### config.mk
export PLATFORM = asap7
export DESIGN_NAME = l2_arbiter_flat
export DESIGN_NICKNAME = d
export VERILOG_FILES = /design/src/rtl/l2_arbiter_pkg.sv /design/src/rtl/l2_arbiter_if.sv /design/src/rtl/l2_arbiter_rr.sv /design/src/rtl/l2_arbiter.sv /design/src/flat_wrapper.sv
export SDC_FILE = /design/constraint.sdc
export NUM_CORES = 1
export LEC_CHECK = 0
export BUFFER_PORTS_ARGS = -buffer_cell BUFx4_ASAP7_75t_R
export CAP_MARGIN = 20
export CORE_AREA = 1 1 46.5 46.7
export CORNER = BC
export CTS_BUF_LIST = BUFx16f_ASAP7_75t_R
export CTS_CLUSTER_DIAMETER = 20
export DETAILED_ROUTE_END_ITERATION = 6
export DIE_AREA = 0 0 47.5 47.7
export PLACE_DENSITY = 0.39
export RECOVER_POWER = 50
export SLEW_MARGIN = 20
export SYNTH_ARGS = -nofsm -noshare
export SYNTH_HDL_FRONTEND = slang
export SYNTH_HIERARCHICAL = 1
export SYNTH_MINIMUM_KEEP_SIZE = 0
export SYNTH_SLANG_ARGS = --single-unit
### constraint.sdc
# times in ps, capacitances in fF
create_clock -name clk -period 210 [get_ports clk]
set_input_delay 10.5 -clock clk [delete_from_list [all_inputs] [get_ports clk]]
set_output_delay 10.5 -clock clk [all_outputs]
set_load 5 [all_outputs]
### src/rtl/l2_arbiter_pkg.sv
// Shared types for the L2 arbiter: FSM states, requester identities and the
// cache-line container.
package l2_arb_pkg;

    localparam int L2_ADDR_W = 32;
    localparam int L2_LINE_W = 256;

    typedef enum logic [1:0] {
        IDLE,
        SERVE_I,
        SERVE_D
    } arb_state_t;

    typedef enum logic {
        REQ_I,
        REQ_D
    } requester_t;

    typedef logic [L2_LINE_W-1:0] line_t;

endpackage

### src/rtl/l2_arbiter_if.sv
// Bundle of the L1-side miss streams and the L2 CPU-side port. The arbiter
// takes the master view; the L1 caches and L2 together form the slave view.
interface l2_arbiter_if #(
    parameter int ADDR_WIDTH = 32,
    parameter int LINE_WIDTH = 256
);

    logic                  i_read;
    logic [ADDR_WIDTH-1:0] i_address;
    logic [LINE_WIDTH-1:0] i_rdata;
    logic                  i_resp;

    logic                  d_read;
    logic                  d_write;
    logic [ADDR_WIDTH-1:0] d_address;
    logic [LINE_WIDTH-1:0] d_wdata;
    logic [LINE_WIDTH-1:0] d_rdata;
    logic                  d_resp;

    logic                  l2_read;
    logic                  l2_write;
    logic [ADDR_WIDTH-1:0] l2_address;
    logic [LINE_WIDTH-1:0] l2_wdata;
    logic [LINE_WIDTH-1:0] l2_rdata;
    logic                  l2_resp;

    modport master (
        input  i_read, i_address,
        input  d_read, d_write, d_address, d_wdata,
        input  l2_rdata, l2_resp,
        output i_rdata, i_resp,
        output d_rdata, d_resp,
        output l2_read, l2_write, l2_address, l2_wdata
    );

    modport slave (
        output i_read, i_address,
        output d_read, d_write, d_address, d_wdata,
        output l2_rdata, l2_resp,
        input  i_rdata, i_resp,
        input  d_rdata, d_resp,
        input  l2_read, l2_write, l2_address, l2_wdata
    );

endinterface

### src/rtl/l2_arbiter_rr.sv
// Two-input round-robin picker. last_grant only moves when both streams
// contended, so an uncontested grant never costs the other stream its turn.
module rr_arbiter2
    import l2_arb_pkg::*;
(
    input  logic       clk,
    input  logic       rst,
    input  logic       req_i,
    input  logic       req_d,
    input  logic       grant_en,
    output logic       grant_valid,
    output requester_t grant_sel
);

    requester_t last_grant_q;
    requester_t last_grant_d;

    always_comb begin
        grant_valid  = req_i | req_d;
        grant_sel    = REQ_I;
        last_grant_d = last_grant_q;

        if (req_i && req_d) begin
            grant_sel = (last_grant_q == REQ_I) ? REQ_D : REQ_I;
            if (grant_en) begin
                last_grant_d = grant_sel;
            end
        end else if (req_d) begin
            grant_sel = REQ_D;
        end
    end

    always_ff @(posedge clk) begin
        if (rst) begin
            last_grant_q <= REQ_I;
        end else begin
            last_grant_q <= last_grant_d;
        end
    end

endmodule

### src/rtl/l2_arbiter.sv
// Serialises I-cache and D-cache misses onto the single L2 port: grants one
// stream, holds its registered command until l2_resp, and routes the reply.
module l2_arbiter
    import l2_arb_pkg::*;
#(
    parameter int ADDR_WIDTH = 32,
    parameter int LINE_WIDTH = 256
) (
    input logic          clk,
    input logic          rst,
    l2_arbiter_if.master bus
);

    arb_state_t            state_q, state_d;
    logic [ADDR_WIDTH-1:0] cmd_addr_q, cmd_addr_d;
    logic [LINE_WIDTH-1:0] cmd_wdata_q, cmd_wdata_d;
    logic                  cmd_write_q, cmd_write_d;

    logic       req_d_any;
    logic       grant_en;
    logic       grant_valid;
    requester_t grant_sel;

    // A simultaneous d_read/d_write resolves to the write-back.
    assign req_d_any = bus.d_read | bus.d_write;

    rr_arbiter2 u_rr (
        .clk         (clk),
        .rst         (rst),
        .req_i       (bus.i_read),
        .req_d       (req_d_any),
        .grant_en    (grant_en),
        .grant_valid (grant_valid),
        .grant_sel   (grant_sel)
    );

    always_comb begin
        state_d     = state_q;
        cmd_addr_d  = cmd_addr_q;
        cmd_wdata_d = cmd_wdata_q;
        cmd_write_d = cmd_write_q;
        grant_en    = 1'b0;

        unique case (state_q)
            IDLE: begin
                if (grant_valid) begin
                    grant_en = 1'b1;
                    if (grant_sel == REQ_D) begin
                        cmd_addr_d  = bus.d_address;
                        cmd_wdata_d = bus.d_wdata;
                        cmd_write_d = bus.d_write;
                        state_d     = SERVE_D;
                    end else begin
                        cmd_addr_d  = bus.i_address;
                        cmd_write_d = 1'b0;
                        state_d     = SERVE_I;
                    end
                end
            end
            SERVE_I, SERVE_D: begin
                if (bus.l2_resp) begin
                    state_d = IDLE;
                end
            end
            default: begin
                state_d = IDLE;
            end
        endcase
    end

    always_ff @(posedge clk) begin
        if (rst) begin
            state_q     <= IDLE;
            cmd_addr_q  <= '0;
            cmd_wdata_q <= '0;
            cmd_write_q <= 1'b0;
        end else begin
            state_q     <= state_d;
            cmd_addr_q  <= cmd_addr_d;
            cmd_wdata_q <= cmd_wdata_d;
            cmd_write_q <= cmd_write_d;
        end
    end

    // Command comes only from the registers so it stays stable while the
    // requester is free to change its live inputs.
    assign bus.l2_read    = (state_q != IDLE) && !cmd_write_q;
    assign bus.l2_write   = (state_q != IDLE) &&  cmd_write_q;
    assign bus.l2_address = cmd_addr_q;
    assign bus.l2_wdata   = cmd_wdata_q;

    // A reset in the response cycle abandons the transaction, so no pulse.
    assign bus.i_resp  = (state_q == SERVE_I) && bus.l2_resp && !rst;
    assign bus.d_resp  = (state_q == SERVE_D) && bus.l2_resp && !rst;
    assign bus.i_rdata = bus.l2_rdata;
    assign bus.d_rdata = bus.l2_rdata;

endmodule

### src/flat_wrapper.sv
// flat-port wrapper written by rule: the top's interface ports become plain ports
module l2_arbiter_flat import l2_arb_pkg::*;
#(
    parameter int ADDR_WIDTH = 32,
    parameter int LINE_WIDTH = 256
)
  (clk, rst, bus_i_read, bus_i_address, bus_d_read, bus_d_write, bus_d_address, bus_d_wdata, bus_l2_rdata, bus_l2_resp, bus_i_rdata, bus_i_resp, bus_d_rdata, bus_d_resp, bus_l2_read, bus_l2_write, bus_l2_address, bus_l2_wdata);
  l2_arbiter_if #(.ADDR_WIDTH(ADDR_WIDTH), .LINE_WIDTH(LINE_WIDTH)) bus_i ();
  input logic clk;
  input logic rst;
  input wire logic [$bits(bus_i.i_read)-1:0] bus_i_read;
  input wire logic [$bits(bus_i.i_address)-1:0] bus_i_address;
  input wire logic [$bits(bus_i.d_read)-1:0] bus_d_read;
  input wire logic [$bits(bus_i.d_write)-1:0] bus_d_write;
  input wire logic [$bits(bus_i.d_address)-1:0] bus_d_address;
  input wire logic [$bits(bus_i.d_wdata)-1:0] bus_d_wdata;
  input wire logic [$bits(bus_i.l2_rdata)-1:0] bus_l2_rdata;
  input wire logic [$bits(bus_i.l2_resp)-1:0] bus_l2_resp;
  output wire logic [$bits(bus_i.i_rdata)-1:0] bus_i_rdata;
  output wire logic [$bits(bus_i.i_resp)-1:0] bus_i_resp;
  output wire logic [$bits(bus_i.d_rdata)-1:0] bus_d_rdata;
  output wire logic [$bits(bus_i.d_resp)-1:0] bus_d_resp;
  output wire logic [$bits(bus_i.l2_read)-1:0] bus_l2_read;
  output wire logic [$bits(bus_i.l2_write)-1:0] bus_l2_write;
  output wire logic [$bits(bus_i.l2_address)-1:0] bus_l2_address;
  output wire logic [$bits(bus_i.l2_wdata)-1:0] bus_l2_wdata;
  assign bus_i.i_read = bus_i_read;
  assign bus_i.i_address = bus_i_address;
  assign bus_i.d_read = bus_d_read;
  assign bus_i.d_write = bus_d_write;
  assign bus_i.d_address = bus_d_address;
  assign bus_i.d_wdata = bus_d_wdata;
  assign bus_i.l2_rdata = bus_l2_rdata;
  assign bus_i.l2_resp = bus_l2_resp;
  assign bus_i_rdata = bus_i.i_rdata;
  assign bus_i_resp = bus_i.i_resp;
  assign bus_d_rdata = bus_i.d_rdata;
  assign bus_d_resp = bus_i.d_resp;
  assign bus_l2_read = bus_i.l2_read;
  assign bus_l2_write = bus_i.l2_write;
  assign bus_l2_address = bus_i.l2_address;
  assign bus_l2_wdata = bus_i.l2_wdata;
  l2_arbiter #(.ADDR_WIDTH(ADDR_WIDTH), .LINE_WIDTH(LINE_WIDTH)) u_core (.clk(clk), .rst(rst), .bus(bus_i));
endmodule
## After elaboration in Yosys (flattened, before gate mapping)

Index checks and enable logic that the tools add are counted.

| cells by class | value |
|---|---|
| eq/ne operators | 4 |
| mux-type cells | 11 |
| bitwise gates (word level) | 2 |
| reductions and logical operators | 16 |

Operators by type and width:

| kind | count |
|---|---|
| $mux 32 | 1 |
| $logic_and 1x1->1 | 7 |
| $mux 1 | 6 |
| $mux 2 | 3 |
| $reduce_and 2->1 | 3 |
| $pmux 2 s2 | 1 |
| $reduce_and 3->1 | 1 |
| $eq 2x1->1 const B | 1 |
| $eq 2x2->1 const B | 1 |
| $logic_not 1->1 | 2 |
| $logic_not 2->1 | 1 |
| $ne 2x1->1 const B | 1 |
| $ne 2x2->1 const B | 1 |
| $or 1x1->1 | 2 |
| $reduce_bool 2->1 | 1 |
| $reduce_or 2->1 | 1 |

| word-level totals | value |
|---|---|
| register bits | 292 |
| input port bits | 582 |
| output and inout port bits | 804 |
| logic and storage cells | 38 |

## Longest topological paths before layout

Gate-level depths: netlist (run 1).

| depth | value |
|---|---|
| depth in word-level cells | 6 |
| mapped depth | 8 |
| mapped depth without buffers | 6 |

## By module

The synthesis (run 1) kept the hierarchy.

By module, submodules not included:

| module | instances | cells each | area an instance (sq um) | sequential area each (sq um) |
|---|---|---|---|---|
| l2_arbiter | 1 | 1821 | 210.462 | 84.856 |
| rr_arbiter2 | 1 | 7 | 0.962 | 0.292 |

## Worst setup path before layout (run 1)

No wires, ideal clock.

| path | value |
|---|---|
| path kind | reg-to-reg |
| start | register u_core.u_rr.last_grant_q |
| end | register u_core.cmd_wdata_q[15], in the netlist u_core/bus.l2_wdata[15] |
| library setup time | 15.2 ps |
| data arrival time | 177.6 ps |
| data required time | 194.8 ps |
| path slack | 17.2 ps |
| stages on the path, launching flop included | 8 |
| period minus slack after synthesis | 192.8 ps |
| cell sequence | DFFHQNx1 -> OA21x2 -> BUFx6f -> AND4x1 -> BUFx3 -> BUFx3 -> OR2x2 -> OA211x2 |

| on the way | value |
|---|---|
| cells in the longest elaborated chain, start to end | 3 |

Ends and longest elaborated chain:

| item | line | RTL |
|---|---|---|
| from (decl) | l2_arbiter_rr.sv:15 | `requester_t last_grant_q;` |
| from (signal assigned) | l2_arbiter_rr.sv:37 | `last_grant_q <= last_grant_d;` |
| $mux 1 | l2_arbiter_rr.sv:24 | `grant_sel = (last_grant_q == REQ_I) ? REQ_D : REQ_I;` |
| $mux 1 | l2_arbiter_rr.sv:23 | `if (req_i && req_d) begin` |
| net u_core.grant_sel | l2_arbiter.sv:22 | `requester_t grant_sel;` |
| $reduce_and 3->1 (no source line) | n/a |  |
| to (signal assigned) | l2_arbiter.sv:80 | `cmd_wdata_q <= cmd_wdata_d;` |
| to (decl) | l2_arbiter.sv:16 | `logic [LINE_WIDTH-1:0] cmd_wdata_q, cmd_wdata_d;` |

The timed path passes the listed nets, and every way through them passes these cells.
A chain may end at the register's enable or synchronous reset.

## Final worst setup path (run 1)

| path | value |
|---|---|
| start | register u_core.state_q[0] |
| end | register u_core.cmd_wdata_q[42], in the netlist u_core/bus.l2_wdata[42] |

| on the way | value |
|---|---|
| cells in the longest elaborated chain, start to end | 2 |

Ends and longest elaborated chain:

| item | line | RTL |
|---|---|---|
| from (decl) | l2_arbiter.sv:14 | `arb_state_t state_q, state_d;` |
| from (signal assigned) | l2_arbiter.sv:78 | `state_q <= state_d;` |
| $logic_not 2->1 | l2_arbiter.sv:44 | `unique case (state_q)` |
| $reduce_and 3->1 (no source line) | n/a |  |

Every way passes these cells.

==> results of run 1 <==
-- critical path, delay by kind of cell, from the launching register on --
kind | cells | cell delay (ps)
and+or+nand+nor | 2 | 31
buffers and inverters | 6 | 94
DFF | 1 | 40
AOI/OAI and AO/OA | 1 | 24
-- placed cells by master, fill, tap and decap left out, types with 2 or more instances in the layout --
cell type and n:
BUFx2 971, BUFx4 617, INVx1 293, DFFHQNx1 292, OR2x2 258, OA211x2 257
BUFx3 40, AOI21x1 34, AND2x2 32, OAI22x1 32, BUFx6f 30, BUFx16f 22
BUFx12f 11, INVx2 7, BUFx4f 5, INVx6 3, OA21x2 3, AND3x1 3
INVx3 2, AND4x1 2, NOR2x1 2
-- where the power goes --
group	switching, mW	total [mW]	internal, mW
Combinational	1.64	3.63	1.99
Clock	0.903	1.89	0.987
Sequential	0.102	2.69	2.59
-- layout make-up --
cell class,count,area (um2),area share (%)
clock inverters,13,1.01,0.305
repair buffers,1674,145,44.0
clock buffers,22,7.06,2.14
flip-flops and latches,292,85.1,25.8
well taps,421,12.3,3.73
multi-input cells,631,66.0,20.0
inverters,293,12.9,3.90
-- cells by family (layout without fill, tap and decap cells) --
group	count (synthesis)	after routing	synth area share, %
buf+inv	905	2002	28.6
compound gates	326	326	18.4
simple gates	304	304	12.7
xor+xnor	1	1	0.0828
flops	292	292	40.3
-- how the worst min path moves through the flow --
| stage | start | to | slack [ps] | cells past startpoint |
|---|---|---|---|---|
| 3_3_place_gp | bus_l2_rdata[117] | bus_d_rdata[117] | 21 | 0 |
| 5_1_grt | bus_d_wdata[138] | u_core/bus.l2_wdata[138] | -0.2 | 5 |
| 6_report | bus_d_wdata[195] | u_core/bus.l2_wdata[195] | 4 | 5 |
| 3_5_place_dp | bus_l2_rdata[117] | bus_d_rdata[117] | 21 | 0 |
| 4_1_cts | bus_d_address[17] | u_core/bus.l2_address[17] | -46 | 4 |
| 2_1_floorplan | rst | u_core/state_q[1] | 5 | 1 |
-- per-stage QoR --
step,hold slack (ps),power (mW),setup slack (ps),utilization (%)
floorplan,5.23,5.24,17.2,-
global placement,21.1,5.86,-0.764,12.0
detailed placement,21.1,5.85,-5.55,12.0
CTS,-45.9,8.05,3.30,14.1
global route,-0.219,8.53,-4.39,16.0
finish,4.03,8.21,6.21,16.0
-- layer usage --
metal / routed length [um] / vias to the layer above / global-route usage [%]
M1: - / 7382 / -
M2: 4240 / 9674 / 11.3
M3: 4190 / 1220 / 8.84
M4: 2390 / 829 / 6.72
M5: 800 / 490 / 2.09
M6: 738 / 20 / 3.70
M7: 5 / - / 0.0195
-- flip-flops by register name (all words and copies together) (netlist names) --
name	flops
u_core/bus.l2_address	32
u_core/state_q	2
u_core/bus.l2_wdata	256
u_core/u_rr/last_grant_q	1
u_core/cmd_write_q	1
-- repair_timing --
| item | in CTS | in global routing |
|---|---|---|
| endpoints found under the setup margin | 1 | 87 |
| hold buffers | 474 | 497 |
| gates cloned | 0 | 4 |
| resized for setup | 0 | 29 |
| setup buffers | 1 | 8 |
| pin swaps | 0 | 5 |
| endpoints found under the hold margin | 292 | 194 |
==> flow_summary.json, run 1 <==
{
  "cp-start-kind": "flop",
  "yosysTopAreaCell": "DFFHQNx1",
  "ios": 1386,
  "synth_flop_cell": "DFFHQNx1",
  "hp-class": "input port to flop",
  "synthTopCellsByCount": "BUFx2 (552), INVx1 (293), DFFHQNx1 (292)",
  "fin_area_um2": 329,
  "areaGrowthSynthToFinish_pct": 55.8,
  "power.density_mw_per_mm2": 24900,
  "synth_cells": 1828,
  "slew_headroom_pct": 71.9,
  "reg2reg_slack_ps": 6,
  "routed_wl_um": 12400,
  "antenna_left": 0,
  "vias_per_cell": 5.86,
  "cts_tree": "built",
  "rr_worst_depth": 9,
  "drtPass1Iterations": 4,
  "drive_above_1_share_pct": 77.4,
  "die_area_mm2": 0.00227,
  "post-route-min-period_ps": 204,
  "num_rows": 168,
  "synth.area.top_cells": "DFFHQNx1 (40%), BUFx2 (19%), OA211x2 (14%)",
  "clk_pin_slew_ps": 15,
  "fin_crit_sh_pct": 97.0,
  "status": "completed",
  "leakagePower_nw": 214,
  "seq_area_frac_synth_pct": 40.3,
  "nNetsFinal": 3494,
  "first_iter_violations": 295,
  "grt_first_pass_wirelength_um": 15300,
  "max-clock-path-buffers": 3,
  "cts-buffers-inserted": 20,
  "synth.avg_cell_area_um2": 0.116,
  "crit_path_start": "u_core/state_q[0]",
  "clk_latency_ps": 63,
  "synthArstFlopShare_pct": 0,
  "path_class": "flop to flop",
  "crit_top_cell": "BUFx6f",
  "diodes": 0,
  "overflow": 0,
  "clock.fmax_ghz": 4.91,
  "syn_nets": 2410,
  "cts_root_buf": "BUFx16f",
  "yosys_warnings": 34,
  "htree_num_levels": 1,
  "grt_pass1_vias": 16300,
  "place_area_um2": 248,
  "synth_cell_types": 21,
  "post-route-drc-count": 0,
  "synth.top_cell.area_share_pct": 40.3,
  "hold_violations": 0,
  "cp_slowest_cell": "DFFHQNx1",
  "rr_startpoint": "u_core/state_q[0]",
  "setup_viol": 0,
  "ir_drop_v": 0.00737,
  "tightest_slew_ps": 90.0,
  "vias": 19600,
  "crit_required_ps": 269,
  "end_kind": "flop",
  "start_util_pct": 10.3,
  "die_h_um": 47.7,
  "cp.arrival_ps": 263,
  "gp_congestion": 0.550,
  "place_inst": 2327,
  "ys_seq_elements": 292,
  "r2r-end": "u_core/bus.l2_wdata[42]",
  "grt_max_degree": 55,
  "nFillCells": 8553,
  "rsz0062_at_grt": "true",
  "portBuffers": 617,
  "fin_skew_ps": 5.80,
  "grt_use_total_pct": 6.17,
  "tns_ps": 0,
  "dp_hpwl_um": 10300,
  "routedWlPerCell_um": 3.69,
  "die_width_um": 47.5,
  "cp-endpoint": "u_core/bus.l2_wdata[42]",
  "final_cells": 3346,
  "core_mm2": 0.00206,
  "critPathMaxFanout": 11,
  "synth_area_um2": 211,
  "crit_path_max_incr_delay_ps": 40,
  "crit_chain": "BUFx3 > AND3x4 > NAND2x2 > BUFx3 > BUFx6f > BUFx6f > BUFx6f > OA211x2 > BUFx2",
  "drv_slew": 0,
  "cts.sinks": 292,
  "yosysMostFrequentCell": "BUFx2",
  "cap_violations": 0
}
No activity file was read; power rests on OpenSTA's default activity.
==> run 2: changes to the inputs <==
--- a/constraint.sdc
+++ b/constraint.sdc
@@ -4,2 +4,2 @@
 set_output_delay 10.5 -clock clk [all_outputs]
-set_load 5 [all_outputs]
+set_load 10 [all_outputs]
==> flow_summary.json, run 2 (synthesis gave the netlist of run 1 again) <==
{
  "largest_reg_flops": 256,
  "rsz0062_at_grt": "true",
  "first_iter_violations": 288,
  "grt_pass1_vias": 16300,
  "nNetsFinal": 3495,
  "grt_use_total_pct": 6.17,
  "hold_violations": 0,
  "portBuffers": 617,
  "crit_required_ps": 269,
  "clock.fmax_ghz": 4.91,
  "leakagePower_nw": 214,
  "hp-class": "input port to flop",
  "status": "completed",
  "fin_crit_sh_pct": 97.0,
  "place_area_um2": 248,
  "holdPathEnd": "u_core/bus.l2_wdata[195]",
  "clk_latency_ps": 63,
  "min_from": "bus_d_wdata[195]",
  "antenna_left": 0,
  "rr_worst_depth": 9,
  "slew_headroom_pct": 73.2,
  "intPower_mw": 5.58,
  "cts_root_buf": "BUFx16f",
  "drtPass1Iterations": 4,
  "vias_per_cell": 5.86,
  "crit_top_cell": "BUFx6f",
  "cts.sinks": 292,
  "cp_slowest_cell": "DFFHQNx1",
  "power_switching_mw": 3.21,
  "core_mm2": 0.00206,
  "ir_drop_v": 0.00738,
  "hold_slack_ps": 4.39,
  "drive_above_1_share_pct": 77.4,
  "num_rows": 168,
  "post-route-min-period_ps": 204,
  "fin_skew_ps": 6.02,
  "route.m3.wl_um": 4200,
  "die_area_mm2": 0.00227,
  "dp_hpwl_um": 10300,
  "nFillCells": 8552,
  "max-clock-path-buffers": 3,
  "areaGrowthSynthToFinish_pct": 55.9,
  "clk_pin_slew_ps": 15,
  "gp_congestion": 0.550,
  "tns_ps": 0,
  "cap_violations": 0,
  "r2r-end": "u_core/bus.l2_wdata[42]",
  "comb_power_share_pct": 47.9,
  "vias": 19600,
  "htree_num_levels": 1,
  "overflow": 0,
  "p_sw_share_pct": 36.6,
  "grt_first_pass_wirelength_um": 15300,
  "path_class": "flop to flop",
  "routed_wl_um": 12400,
  "multi_input_area_um2": 66.0,
  "crit_path_start": "u_core/state_q[0]",
  "diodes": 0,
  "critPathMaxFanout": 11,
  "die_width_um": 47.5,
  "postLayoutCoreUtil_pct": 16.0,
  "reg2reg_slack_ps": 6,
  "post-route-drc-count": 0,
  "fin_area_um2": 330,
  "m2_length_um": 4250,
  "cp.arrival_ps": 263,
  "grt_max_degree": 55,
  "cts-buffers-inserted": 20,
  "report.power.total_mw": 8.79,
  "ios": 1386,
  "die_h_um": 47.7,
  "final_common_cell": "BUFx2",
  "rr_startpoint": "u_core/state_q[0]",
  "tightest_slew_ps": 85.6,
  "p_clk_share_pct": 21.5,
  "routedWlPerCell_um": 3.69,
  "hold_depth": 5,
  "crit_path_max_incr_delay_ps": 40,
  "crit_chain": "BUFx3 > AND3x4 > NAND2x2 > BUFx3 > BUFx6f > BUFx6f > BUFx6f > OA211x2 > BUFx2",
  "start_util_pct": 10.3,
  "sequentialPowerShare_pct": 30.6,
  "power.density_mw_per_mm2": 26700,
  "cts_tree": "built",
  "end_kind": "flop",
  "final_cell_mix": "BUFx2 (971), BUFx4 (616), INVx1 (293), DFFHQNx1 (292), OR2x2 (258)",
  "regArea_um2": 85.1,
  "cp-start-kind": "flop",
  "drv_slew": 0,
  "wl_m4_um": 2390,
  "setup_viol": 0
}
-- run 2: cell types whose count changed in the layout (fill, tap and decap cells not counted) --
cell | before | now
BUFx4 | 617 | 616
BUFx3 | 40 | 41
BUFx6f | 30 | 31
-- run 2: what timing repair did --
item / CTS / global route
endpoints found under the hold margin: 292 / 194
resized for setup: 1 / 30
hold buffers: 474 / 497
setup buffers: 2 / 8
pin swaps: 0 / 4
cloned: 0 / 4
endpoints found under the setup margin: 3 / 86
-- run 2: metal layers --
layer | share of wire (%) | global-route usage (%) | up-vias
M1 | - | - | 7384
M2 | 34 | 11.3 | 9689
M3 | 34 | 8.84 | 1226
M4 | 19 | 6.72 | 817
M5 | 6.4 | 2.09 | 481
M6 | 5.8 | 3.70 | 30
M7 | 0.065 | 0.0195 | -
-- run 2: stage by stage --
stage,cells,setup WS (ps)
floorplan,1828,17.1
global placement,2327,-0.764
detailed placement,2327,-5.55
CTS,2838,2.60
global route,3347,-4.51
finish,3347,6.36
-- run 2: layout make-up --
class / count / share of cell area [%]
timing repair buffer: 1675 / 44.1
clock buffer: 22 / 2.14
inverter: 293 / 3.90
clock inverter: 13 / 0.305
sequential: 292 / 25.8
multi-input combinational: 631 / 20.0
tap: 421 / 3.72
-- run 2: worst max path at each step --
| stage | cells past startpoint | to | slack (ps) |
|---|---|---|---|
| 3_3_place_gp | 8 | u_core/bus.l2_wdata[173] | -0.8 |
| 2_1_floorplan | 7 | u_core/bus.l2_wdata[15] | 17 |
| 5_1_grt | 7 | u_core/bus.l2_wdata[209] | -5 |
| 3_5_place_dp | 8 | u_core/bus.l2_wdata[183] | -6 |
| 6_report | 9 | u_core/bus.l2_wdata[42] | 6 |
| 4_1_cts | 4 | bus_i_resp | 3 |
-- run 2: worst max-delay path: cells and delay by family, from the launching register on --
kind / cells / cell delay [ps]
AO/OA/AOI/OAI: 1 / 24
AND/OR/NAND/NOR: 2 / 31
buffers and inverters: 6 / 94
flip-flops: 1 / 40
-- run 2: power by group through the flow --
stage / combinational (mW) / sequential [mW] / clock, mW
6_report: 4.20 / 2.69 / 1.89
5_1_grt: 4.40 / 2.70 / 2.01
4_1_cts: 3.98 / 2.69 / 1.95
3_5_place_dp: 3.67 / 2.76 / 0
3_3_place_gp: 3.68 / 2.76 / 0
2_1_floorplan: 3.43 / 2.75 / 0
==> run 3: changes to the inputs <==
ABC_AREA = 1   (was default)
GPL_ROUTABILITY_DRIVEN = 1   (was default)
PLACE_DENSITY = 0.42   (was 0.39)
clock period = 229 ps   (was 210 ps; I/O delays follow)
==> flow_summary.json, run 3 <==
{
  "cts-buffers-inserted": 23,
  "m2_length_um": 4580,
  "fin_skew_ps": 7.19,
  "hold_depth": 5,
  "yosys.area_share.simple_pct": 19.3,
  "route.m3.wl_um": 4690,
  "synthAdderAreaFrac_pct": 0,
  "synthTopCellsByCount": "BUFx2 (628), INVx1 (327), DFFHQNx1 (292)",
  "min_from": "bus_d_wdata[65]",
  "synth-xor-area-share_pct": 0,
  "sequentialPowerShare_pct": 29.3,
  "clock.fmax_ghz": 4.39,
  "power.density_mw_per_mm2": 19600,
  "synth.avg_cell_area_um2": 0.119,
  "fin_area_um2": 402,
  "ir_drop_v": 0.00663,
  "ios": 1386,
  "seq_area_frac_synth_pct": 31.8,
  "synth_comb_area_leader": "compound AO/OA/AOI/OAI gates",
  "num_rows": 168,
  "die_h_um": 47.7,
  "clk_pin_slew_ps": 14,
  "core_mm2": 0.00206,
  "grt_use_total_pct": 6.15,
  "cap_violations": 0,
  "rr_startpoint": "u_core/state_q[0]",
  "place_inst": 2742,
  "clk_latency_ps": 66,
  "wl_m4_um": 1840,
  "ys_seq_elements": 292,
  "power_switching_mw": 3.13,
  "routedWlPerCell_um": 3.14,
  "grt_first_pass_wirelength_um": 16000,
  "crit_path_start": "u_core/state_q[0]",
  "synth-compound-area-share_pct": 24.9,
  "synth.area.top_cells": "DFFHQNx1 (32%), BUFx2 (17%), NAND3x1 (15%)",
  "hold_slack_ps": 2.64,
  "yosys_warnings": 34,
  "cts_root_buf": "BUFx16f",
  "path_class": "flop to flop",
  "grt_max_degree": 44,
  "die_width_um": 47.5,
  "rsz0062_at_grt": "true",
  "synth_area_um2": 268,
  "drtPass1Iterations": 4,
  "reg2reg_slack_ps": 1,
  "largest_reg_flops": 256,
  "vias_per_cell": 6.11,
  "p_sw_share_pct": 39.9,
  "intPower_mw": 4.72,
  "areaGrowthSynthToFinish_pct": 49.9,
  "synth_flop_cell": "DFFHQNx1",
  "routed_wl_um": 12300,
  "overflow": 0,
  "yosysTopAreaCell": "DFFHQNx1",
  "rr_worst_depth": 8,
  "nNetsFinal": 4048,
  "start_util_pct": 13.0,
  "drive_above_1_share_pct": 55.1,
  "fin_crit_sh_pct": 99.4,
  "tightest_slew_ps": 152,
  "synth_cells": 2246,
  "cp-start-kind": "flop",
  "cts_tree": "built",
  "gp_congestion": 0.545,
  "r2r-end": "u_core/bus.l2_wdata[189]",
  "diodes": 0,
  "max-clock-path-buffers": 3,
  "htree_num_levels": 1,
  "leakagePower_nw": 251,
  "portBuffers": 617,
  "hp-class": "input port to flop",
  "place_area_um2": 309,
  "grt_pass1_vias": 20400,
  "first_iter_violations": 183,
  "final_cell_mix": "BUFx2 (1,103), BUFx4 (617), INVx1 (329), DFFHQNx1 (292), OAI21x1 (289)",
  "critPathMaxFanout": 24,
  "cts.sinks": 292,
  "crit_required_ps": 288,
  "hold_violations": 0,
  "syn_nets": 2828,
  "end_kind": "flop",
  "comb_power_share_pct": 45.7,
  "post-route-min-period_ps": 228,
  "final_cells": 3903,
  "cp.arrival_ps": 287,
  "yosysMostFrequentCell": "BUFx2",
  "slew_headroom_pct": 52.6,
  "status": "completed",
  "synthArstFlopShare_pct": 0,
  "setup_viol": 0,
  "final_common_cell": "BUFx2",
  "antenna_left": 0,
  "post-route-drc-count": 0,
  "synth.top_cell.area_share_pct": 31.8,
  "vias": 23800,
  "dp_hpwl_um": 9850,
  "die_area_mm2": 0.00227,
  "holdPathEnd": "u_core/bus.l2_wdata[65]",
  "p_clk_share_pct": 25.0,
  "synth_cell_types": 25,
  "drv_slew": 0
}
## run 3: logic make-up after synthesis
kind of cell           Yosys count
AOI/OAI and AO/OA              581
buffers and inverters         1001
DFF                            292
and+or+nand+nor                372
## run 3: critical path, stage by stage, from the launching register on
cell	delay, ps
DFFHQNx1	41
NAND2x1	19
NOR2x2	14
BUFx6f	17
BUFx6f	15
NAND3x1	29
BUFx3	17
AOI21x1	6
BUFx2	14
## run 3: timing repair
action                                  4_1_cts  5_1_grt
hold endpoints to repair                    292      158
endpoints found under the setup margin        0      102
resized for setup                             0       25
setup buffers                                 0       14
hold buffers                                558      552
## run 3: cell type report
type	count	area, um2
Clock buffer	25	8.02
Clock inverter	16	1.90
Fill cell	8914	1660
Inverter	329	14.5
Multi-Input combinational cell	953	119
Sequential cell	292	85.1
Tap cell	421	12.3
Timing Repair Buffer	1867	161
## run 3: worst max path at each step
stage / to / slack [ps] / cells after the start
2_1_floorplan: u_core/bus.l2_address[5] / 39 / 9
3_3_place_gp: u_core/bus.l2_wdata[212] / -11 / 9
3_5_place_dp: u_core/bus.l2_wdata[212] / -10 / 9
4_1_cts: u_core/bus.l2_wdata[210] / 0.2 / 9
5_1_grt: u_core/bus.l2_wdata[101] / -5 / 9
6_report: u_core/bus.l2_wdata[189] / 1 / 8
## run 3: metrics by stage
step	power (mW)	setup TNS [ps]	utilization, %	worst slack [ps]
floorplan	5.26	0	-	38.8
global placement	5.40	-15.8	15.0	-10.9
detailed placement	5.39	-9.80	15.0	-9.80
CTS	7.66	0	17.4	0.241
global route	8.12	-71.8	19.5	-5.43
finish	7.85	0	19.5	1.46
## run 3: power by group through the flow
stage          clock network (mW)  logic (mW)  registers, mW
2_1_floorplan                   0        2.90           2.36
3_3_place_gp                    0        3.04           2.36
3_5_place_dp                    0        3.03           2.36
4_1_cts                      2.02        3.34           2.30
5_1_grt                      2.08        3.74           2.31
6_report                     1.96        3.59           2.30
## run 3: layer usage
metal | vias up | track usage [%] | part of all wire, %
M7 | - | 0.0463 | 0.11
M6 | 34 | 1.75 | 2.7
M5 | 412 | 2.04 | 6.6
M4 | 867 | 4.83 | 15
M3 | 1195 | 9.98 | 38
M2 | 12300 | 12.8 | 37
M1 | 9036 | - | -
